[config.mk]
export PLATFORM = ihp-sg13g2
export DESIGN_NAME = pippo_muldiv_seq_flat
export DESIGN_NICKNAME = d
export VERILOG_FILES = /design/src/rtl/pippo_muldiv_seq_if.sv /design/src/rtl/pippo_muldiv_seq.sv /design/src/flat_wrapper.sv
export SDC_FILE = /design/constraint.sdc
export NUM_CORES = 2
export LEC_CHECK = 0
export BUFFER_PORTS_ARGS = -buffer_cell sg13g2_buf_1
export CAP_MARGIN = 20
export CORE_UTILIZATION = 35
export DETAILED_ROUTE_END_ITERATION = 16
export SLEW_MARGIN = 15
export SYNTH_ARGS = -nofsm -noshare
export SYNTH_HDL_FRONTEND = slang
export SYNTH_SLANG_ARGS = --single-unit
export TNS_END_PERCENT = 30
[constraint.sdc]
create_clock -name clk -period 19.6 [get_ports clk]
set_input_delay 2.94 -clock clk [delete_from_list [all_inputs] [get_ports clk]]
set_output_delay 2.94 -clock clk [all_outputs]
set_load 0.02 [all_outputs]
[src/rtl/pippo_muldiv_seq_if.sv]
// rtl/pippo_muldiv_seq_if.sv - issue-side request/response bundle for the mul/div sequencer
interface pippo_muldiv_seq_if #(
  parameter int width = 64
);
  logic             start;
  logic [2:0]       op;
  logic [width-1:0] opa;
  logic [width-1:0] opb;
  logic             flush;
  logic             busy;
  logic             done;
  logic [width-1:0] result;

  modport master (
    output start, op, opa, opb, flush,
    input  busy, done, result
  );

  modport slave (
    input  start, op, opa, opb, flush,
    output busy, done, result
  );
endinterface

[src/rtl/pippo_muldiv_seq.sv]
// rtl/pippo_muldiv_seq.sv - radix-2 iterative RV64 M-extension multiply/divide sequencer
module pippo_muldiv_seq #(
  parameter int width = 64
) (
  input logic               clk,
  input logic               rst,
  pippo_muldiv_seq_if.slave bus
);
  localparam int CW = $clog2(width);
  localparam logic [width-1:0] SMIN = {1'b1, {(width-1){1'b0}}};

  typedef enum logic [2:0] {S_IDLE, S_PREP, S_CALC, S_FIX, S_DONE} state_t;

  state_t             state, state_nx;
  logic [2:0]         op_q;
  logic [width-1:0]   a_q, b_q;
  logic [width-1:0]   opnd;
  logic [2*width-1:0] acc;
  logic [width-1:0]   rem;
  logic [CW-1:0]      cnt;
  logic               neg_q, neg_r, spec_q;
  logic [width-1:0]   spec_res;
  logic [width-1:0]   result_q;

  logic               is_div, signed_a, signed_b, neg_a, neg_b;
  logic               div_zero, div_ovf, special;
  logic [width-1:0]   abs_a, abs_b;
  logic [width:0]     mul_sum, div_shift, div_trial;
  logic [2*width-1:0] prod;
  logic [width-1:0]   quot, rem_fix, fix_sel;

  assign is_div   = op_q[2];
  assign signed_a = (op_q != 3'd3) && (op_q != 3'd5) && (op_q != 3'd7);
  assign signed_b = signed_a && (op_q != 3'd2);
  assign neg_a    = signed_a & a_q[width-1];
  assign neg_b    = signed_b & b_q[width-1];
  assign abs_a    = neg_a ? -a_q : a_q;
  assign abs_b    = neg_b ? -b_q : b_q;
  assign div_zero = is_div && (b_q == '0);
  assign div_ovf  = is_div && !op_q[0] && (a_q == SMIN) && (b_q == '1);
  assign special  = div_zero | div_ovf;

  // acc holds {hi, lo} for multiply; for divide lo carries dividend bits out and quotient bits in
  assign mul_sum   = {1'b0, acc[2*width-1:width]} + (acc[0] ? {1'b0, opnd} : '0);
  assign div_shift = {rem, acc[width-1]};
  assign div_trial = div_shift - {1'b0, opnd};

  assign prod    = neg_q ? -acc : acc;
  assign quot    = neg_q ? -acc[width-1:0] : acc[width-1:0];
  assign rem_fix = neg_r ? -rem : rem;

  always_comb begin
    fix_sel = prod[width-1:0];
    if (spec_q) begin
      fix_sel = spec_res;
    end else begin
      case (op_q)
        3'd0:                fix_sel = prod[width-1:0];
        3'd1, 3'd2, 3'd3:    fix_sel = prod[2*width-1:width];
        3'd4, 3'd5:          fix_sel = quot;
        default:             fix_sel = rem_fix;
      endcase
    end
  end

  always_ff @(posedge clk or posedge rst) begin
    if (rst) state <= S_IDLE;
    else     state <= state_nx;
  end

  always_comb begin
    state_nx = state;
    case (state)
      S_IDLE: if (bus.start && !bus.flush) state_nx = S_PREP;
      // Special divides skip the iteration but still pass through FIX to register the result
      S_PREP: state_nx = bus.flush ? S_IDLE : (special ? S_FIX : S_CALC);
      S_CALC: if (bus.flush) state_nx = S_IDLE;
              else if (cnt == '0) state_nx = S_FIX;
      S_FIX:  state_nx = bus.flush ? S_IDLE : S_DONE;
      S_DONE: state_nx = S_IDLE;
      default: state_nx = S_IDLE;
    endcase
  end

  always_ff @(posedge clk or posedge rst) begin
    if (rst) begin
      op_q     <= '0;
      a_q      <= '0;
      b_q      <= '0;
      opnd     <= '0;
      acc      <= '0;
      rem      <= '0;
      cnt      <= '0;
      neg_q    <= 1'b0;
      neg_r    <= 1'b0;
      spec_q   <= 1'b0;
      spec_res <= '0;
      result_q <= '0;
    end else begin
      case (state)
        S_IDLE: begin
          if (bus.start && !bus.flush) begin
            op_q <= bus.op;
            a_q  <= bus.opa;
            b_q  <= bus.opb;
          end
        end
        S_PREP: begin
          opnd   <= is_div ? abs_b : abs_a;
          acc    <= {{width{1'b0}}, (is_div ? abs_a : abs_b)};
          rem    <= '0;
          cnt    <= CW'(width - 1);
          neg_q  <= neg_a ^ neg_b;
          neg_r  <= neg_a;
          spec_q <= special;
          if (div_zero) spec_res <= op_q[1] ? a_q : '1;
          else          spec_res <= op_q[1] ? '0 : a_q;
        end
        S_CALC: begin
          cnt <= cnt - 1'b1;
          if (is_div) begin
            // Trial subtraction can never exceed width bits, so the shifted-out top bit is safe to drop
            rem <= div_trial[width] ? div_shift[width-1:0] : div_trial[width-1:0];
            acc <= {acc[2*width-1:width], acc[width-2:0], ~div_trial[width]};
          end else begin
            acc <= {mul_sum, acc[width-1:1]};
          end
        end
        S_FIX: begin
          if (!bus.flush) result_q <= fix_sel;
        end
        default: ;
      endcase
    end
  end

  assign bus.busy   = (state != S_IDLE);
  assign bus.done   = (state == S_DONE);
  assign bus.result = result_q;
endmodule

[src/flat_wrapper.sv]
// flat-port wrapper written by rule: the top's interface ports become plain ports
module pippo_muldiv_seq_flat 
#(
  parameter int width = 64
)
  (clk, rst, bus_start, bus_op, bus_opa, bus_opb, bus_flush, bus_busy, bus_done, bus_result);
  pippo_muldiv_seq_if #(.width(width)) bus_i ();
  input logic clk;
  input logic rst;
  input wire logic [$bits(bus_i.start)-1:0] bus_start;
  input wire logic [$bits(bus_i.op)-1:0] bus_op;
  input wire logic [$bits(bus_i.opa)-1:0] bus_opa;
  input wire logic [$bits(bus_i.opb)-1:0] bus_opb;
  input wire logic [$bits(bus_i.flush)-1:0] bus_flush;
  output wire logic [$bits(bus_i.busy)-1:0] bus_busy;
  output wire logic [$bits(bus_i.done)-1:0] bus_done;
  output wire logic [$bits(bus_i.result)-1:0] bus_result;
  assign bus_i.start = bus_start;
  assign bus_i.op = bus_op;
  assign bus_i.opa = bus_opa;
  assign bus_i.opb = bus_opb;
  assign bus_i.flush = bus_flush;
  assign bus_busy = bus_i.busy;
  assign bus_done = bus_i.done;
  assign bus_result = bus_i.result;
  pippo_muldiv_seq #(.width(width)) u_core (.clk(clk), .rst(rst), .bus(bus_i));
endmodule
# == Word level (Yosys, flattened, before mapping) ==
# Index checks and enable logic that the tools add are counted.
# totals
input_bits,135
register_bits,527
word_cells,96
# classes
bitwise,6
n_eq_ne,19
n_reduce_logical,23
add_sub_neg,8
n_mux,26
# ops
op,n
$mux 64,13
$mux 128,2
$neg 64->64,4
$pmux 128 s2,1
$pmux 64 s3,1
$eq 64x64->1 const B,2
$neg 128->128,1
$pmux 64 s2,1
$add 64x65->65,1
$sub 65x64->65,1
$logic_not 64->1,1
$mux 3,5
$eq 3x2->1 const B,4
$pmux 3 s4,1
$pmux 6 s2,1
$reduce_and 2->1,5
$eq 3x3->1 const B,3
$ne 3x2->1 const B,3
$logic_and 1x1->1,8
$eq 3x1->1 const B,2
$logic_not 3->1,2
$logic_not 6->1,1
$ne 3x3->1 const B,2
$sub 6x1->6 const B,1
12 further kinds,16

# == Logic depth before layout (Yosys ltp) ==
# depth
depth_word,8
ltp_mapped,30

# == Least setup slack after synthesis ==
# OpenSTA, ideal clock, no wires.
# synth_path
path_type,input to register
startpoint,in bus_flush
endpoint,"reg u_core.result_q[61], in the netlist u_core.bus.result[61]"
n_path_buf,4
slack_ps,15595
path_stages,10
t_arrival_ps,3876
path_cell_list,nor2_1 -> nand3_1 -> buf_1 -> inv_1 -> buf_1 -> nand2_1 -> buf_1 -> buf_1 -> a221oi_1 -> a22oi_1
# synth_via
elab_chain_cells,2
# synth_rtl
element,line,text
"start, declared",flat_wrapper.sv:14,input wire logic [$bits(bus_i.flush)-1:0] bus_flush;
$not 1->1 (no line),-,
$reduce_and 2->1 (no line),-,
"end signal, assigned",pippo_muldiv_seq.sv:130,if (!bus.flush) result_q <= fix_sel;
"end, declared",pippo_muldiv_seq.sv:23,logic [width-1:0] result_q;
# No other way between the ends.
# A chain may end at the register's enable or synchronous reset.

# == Final worst setup path ==
# layout_path
startpoint,reg u_core.acc[63]
endpoint,reg u_core.rem[17]
# layout_via
elab_chain_cells,4
# layout_rtl
element,line,text
"start, declared",pippo_muldiv_seq.sv:18,logic [2*width-1:0] acc;
"start signal, assigned",pippo_muldiv_seq.sv:110,"acc <= {{width{1'b0}}, (is_div ? abs_a : abs_b)};"
"start signal, assigned",pippo_muldiv_seq.sv:124,"acc <= {acc[2*width-1:width], acc[width-2:0], ~div_trial[width]};"
"start signal, assigned",pippo_muldiv_seq.sv:126,"acc <= {mul_sum, acc[width-1:1]};"
$sub 65x64->65,pippo_muldiv_seq.sv:46,"assign div_trial = div_shift - {1'b0, opnd};"
$mux 64,pippo_muldiv_seq.sv:123,rem <= div_trial[width] ? div_shift[width-1:0] : div_trial[width-1:0];
$mux 64,pippo_muldiv_seq.sv:121,if (is_div) begin
$pmux 64 s2,pippo_muldiv_seq.sv:100,case (state)
"end signal, assigned",pippo_muldiv_seq.sv:123,
"end, declared",pippo_muldiv_seq.sv:19,logic [width-1:0] rem;
# No other way between the ends. The select of a mux whose other input is x is not followed.

==> metrics.md <==
| Metric | Value |
|---|---|
| Outcome | `finished, violations left` |
| Failing checks | `fanout limit` |
| Initial Util | `35.4%` |
| Cell Count, Final, Fillers Out | `5695` |
| Clock latency on the worst-skew pair | `0.35 ns` |
| H-Tree Depth | `4` |
| Worst path max stage delay | `0.41 ns` |
| Pre-CTS WS | `14.50 ns` |
| Slowest CP cell | `a221oi_1` |
| Most common cell after layout, fill and taps aside | `o21ai_1` |
| Worst path cell trace | `nand2b_1, o21ai_1, o21ai_1, a22oi_1, nor3_1, o21ai_1, a21o_1, a221oi_1, nor2_1, nand2_1, a221oi_1, o21ai_1, a21oi_1, o21ai_1, xnor2_1, buf_1, buf_1, buf_1, buf_1, buf_1, nor2_1, xnor2_1, o21ai_1` |
| Final Slew Violations | `0` |
| Root Driver | `buf_16` |
| Routed WL | `187000 µm` |
| Fin crit share | `25.9%` |
| DRC Markers | `0` |
| FP Rows | `121` |
| Avg Cell Area, Syn | `13.4 µm²` |
| Syn Inst Count | `5598` |
| Crit path arrival time | `5.29 ns` |
| Yosys reg bits | `527` |
| Area growth from synthesis to layout | `5.31%` |
| TritonCTS Buffers | `83` |
| Endpoints failing setup | `0` |
| Max_cap viols | `0` |
| Crit path max-delay family | `compound AO/OA/AOI/OAI gates` |
| PwrDens | `67.1 mW/mm²` |
| Clock slew at reported path FFs | `0.03 ns` |
| Max clock buf depth | `3` |
| Synth unique cells | `34` |
| Die area | `0.247 mm²` |
| Post-CTS Resized | `0` |
| Sink Count | `527` |
| Core area | `0.211 mm²` |
| Total Routing Usage GR | `9.48%` |
| GP Congestion | `0.536` |
| Post-DP Area | `0.0744 mm²` |
| Cell Area, Synth | `0.0748 mm²` |
| Max-fanout violation count | `1` |
| Post-CTS Setup Bufs | `0` |
| Wire length per cell | `32.9 µm` |
| Final Hold Viols | `0` |
| Worst Path Max Fanout | `8` |
| Fin area | `0.0788 mm²` |
| CTS Hold Bufs | `0` |
| Relative slew slack | `66.6%` |
| Die W | `497 µm` |
| Vias in the first global route | `37800` |
| Total gr overflow | `0` |
| Number of vias per cell | `6.80` |
| Worst slew pin tran | `0.838 ns` |
| Maximum vdd drop | `2180 µV` |
| Tap cells | `0` |
| Setup crit start kind | `flop` |
| Final setup TNS | `0 ns` |
| Worst min path class | `reg -> reg` |
| Final WS setup | `14.52 ns` |
| Antenna diode count | `0` |
| Post-DP HPWL | `155000 µm` |
| Most frequent cells in the layout | `o21ai_1, buf_1, nand2_1, dfrbpq_1, xnor2_1` |
| Die height | `497 µm` |
| TritonRoute pass-1 iters | `5` |
| Max Fclk | `0.197 GHz` |
| Port Buf Inserts | `200` |
| First-pass GRT wire length | `277000 µm` |
| Via count | `38700` |
| CP Capture Type | `flop` |
| Min Tclk post-route | `5.08 ns` |
| Hold WS | `0.281 ns` |
| Sequential area share after synthesis | `34.5%` |
| WS Path Type | `reg -> reg` |
| Skew final | `0.0228 ns` |
| Initial drt markers | `2833` |
| CTS tree | `done` |
| Crit-path most repeated cell | `o21ai_1` |
| Syn_nets | `5733` |
| Pin count of the biggest net entering global routing | `17` |
| RSZ-0062 raised after global routing | `false` |
| Ys Warns | `1` |
| Top Ports | `201` |
| Inst Count DP | `5597` |
| Share of cells above drive strength 1 | `1.98%` |
| ANT nets after route | `0` |
| Initial antenna violation count | `0` |
| Crit path buffers/inverters | `5` |
| Leakage | `8690 nW` |
| Crit path required time | `19.81 ns` |
| Fin nets | `5817` |
-- registers in the layout, summed over array words and instances (netlist names), 3 cells and up --
| signal | count |
|---|---|
| u_core.acc | 128 |
| u_core.a_q | 64 |
| u_core.opnd | 64 |
| u_core.bus.result | 64 |
| u_core.cnt | 6 |
| u_core.state | 3 |
| u_core.rem | 64 |
| u_core.op_q | 3 |
| u_core.spec_res | 64 |
| u_core.b_q | 64 |
-- kinds of logic (layout without fill, tap and decap cells) --
group	Yosys count	after routing	share of synthesized area [%]
simple gates	1870	1870	21.1
compound gates	1468	1468	19.3
buf+inv	988	1085	9.70
xor+xnor	569	569	11.0
flops	527	527	34.5
mux	176	176	4.27
-- synth_stat cells --
cell type	n	area [µm²]
and3_1	10	127
nor4_2	11	240
xor2_1	129	1870
nor2_1	437	3170
or3_1	26	330
a21oi_1	302	2740
nand3b_1	11	140
nand2b_1	132	1200
nand2b_2	2	29.0
a21o_1	63	800
nand3_1	197	1790
nor3_1	154	1400
nor3_2	2	32.7
buf_4	13	189
buf_2	29	263
and2_1	69	626
o21ai_1	863	7830
nor2b_1	70	635
and4_1	8	116
xnor2_1	440	6390
a221oi_1	133	1930
nand2_2	1	10.9
buf_16	3	136
dfrbpq_1	527	25800
nand4_1	40	435
mux2_1	176	3190
buf_1	746	5410
buf_8	10	236
inv_1	187	1020
nor4_1	45	490
or4_1	19	276
or2_1	81	735
nand2_1	555	4030
a22oi_1	107	1160
-- path summary, 6_finish.rpt --
check                                      startpoint                                end  slack [ns]  depth (start not counted)
min reg2reg                u_core.acc[91]$_DFFE_PP0P_         u_core.acc[91]$_DFFE_PP0P_        0.28                          2
max                        u_core.acc[63]$_DFFE_PP0P_         u_core.rem[17]$_DFFE_PP0P_       14.52                         23
max reg2reg                u_core.acc[63]$_DFFE_PP0P_         u_core.rem[17]$_DFFE_PP0P_       14.52                         23
max in group asynchronous                         rst  u_core.bus.result[11]$_DFFE_PP0P_       14.86                         10
min in group asynchronous                         rst        u_core.acc[122]$_DFFE_PP0P_        2.84                          2
min                        u_core.acc[91]$_DFFE_PP0P_         u_core.acc[91]$_DFFE_PP0P_        0.28                          2
-- worst min-delay path: cells and delay by family (launching register included) --
kind / cells / cell delay [ns]
AO/OA/AOI/OAI: 1 / 0.04
flip-flops: 1 / 0.17
AND/OR/NAND/NOR: 1 / 0.04
-- report_power, final --
| group | internal, W | switching [W] |
|---|---|---|
| Sequential | 0.00194 | 0.000322 |
| Clock | 0.000718 | 0.000357 |
| Combinational | 0.000733 | 0.00121 |
| Total | 0.00339 | 0.00189 |
-- layer usage --
metal   up-vias  GRT usage [%]  wire (µm)  share of wire [%]
Metal2    18000           20.8      84400                 45
Metal1    19400              -          -                  -
Metal3     1386           16.9      91600                 49
Metal5        -         0.0286        363               0.19
Metal4       32          0.527      10800                5.8
-- metrics by stage --
step                      util, %  total power, W
after floorplan                 -         0.00364
after global placement       35.2         0.00415
final                        37.3         0.00529
after detailed placement     35.2         0.00418
after CTS                    37.3         0.00526
after global routing         37.3         0.00556
-- final cells by class --
class                   count  area [µm²]
clock inverters             1        5.44
inverters                 187        1020
clock buffers              97        4400
fillers                 13400      132000
flip-flops and latches    527       25800
repair buffers            800        5810
multi-input cells        4083       41700
No activity file was read; power rests on OpenSTA's default activity.
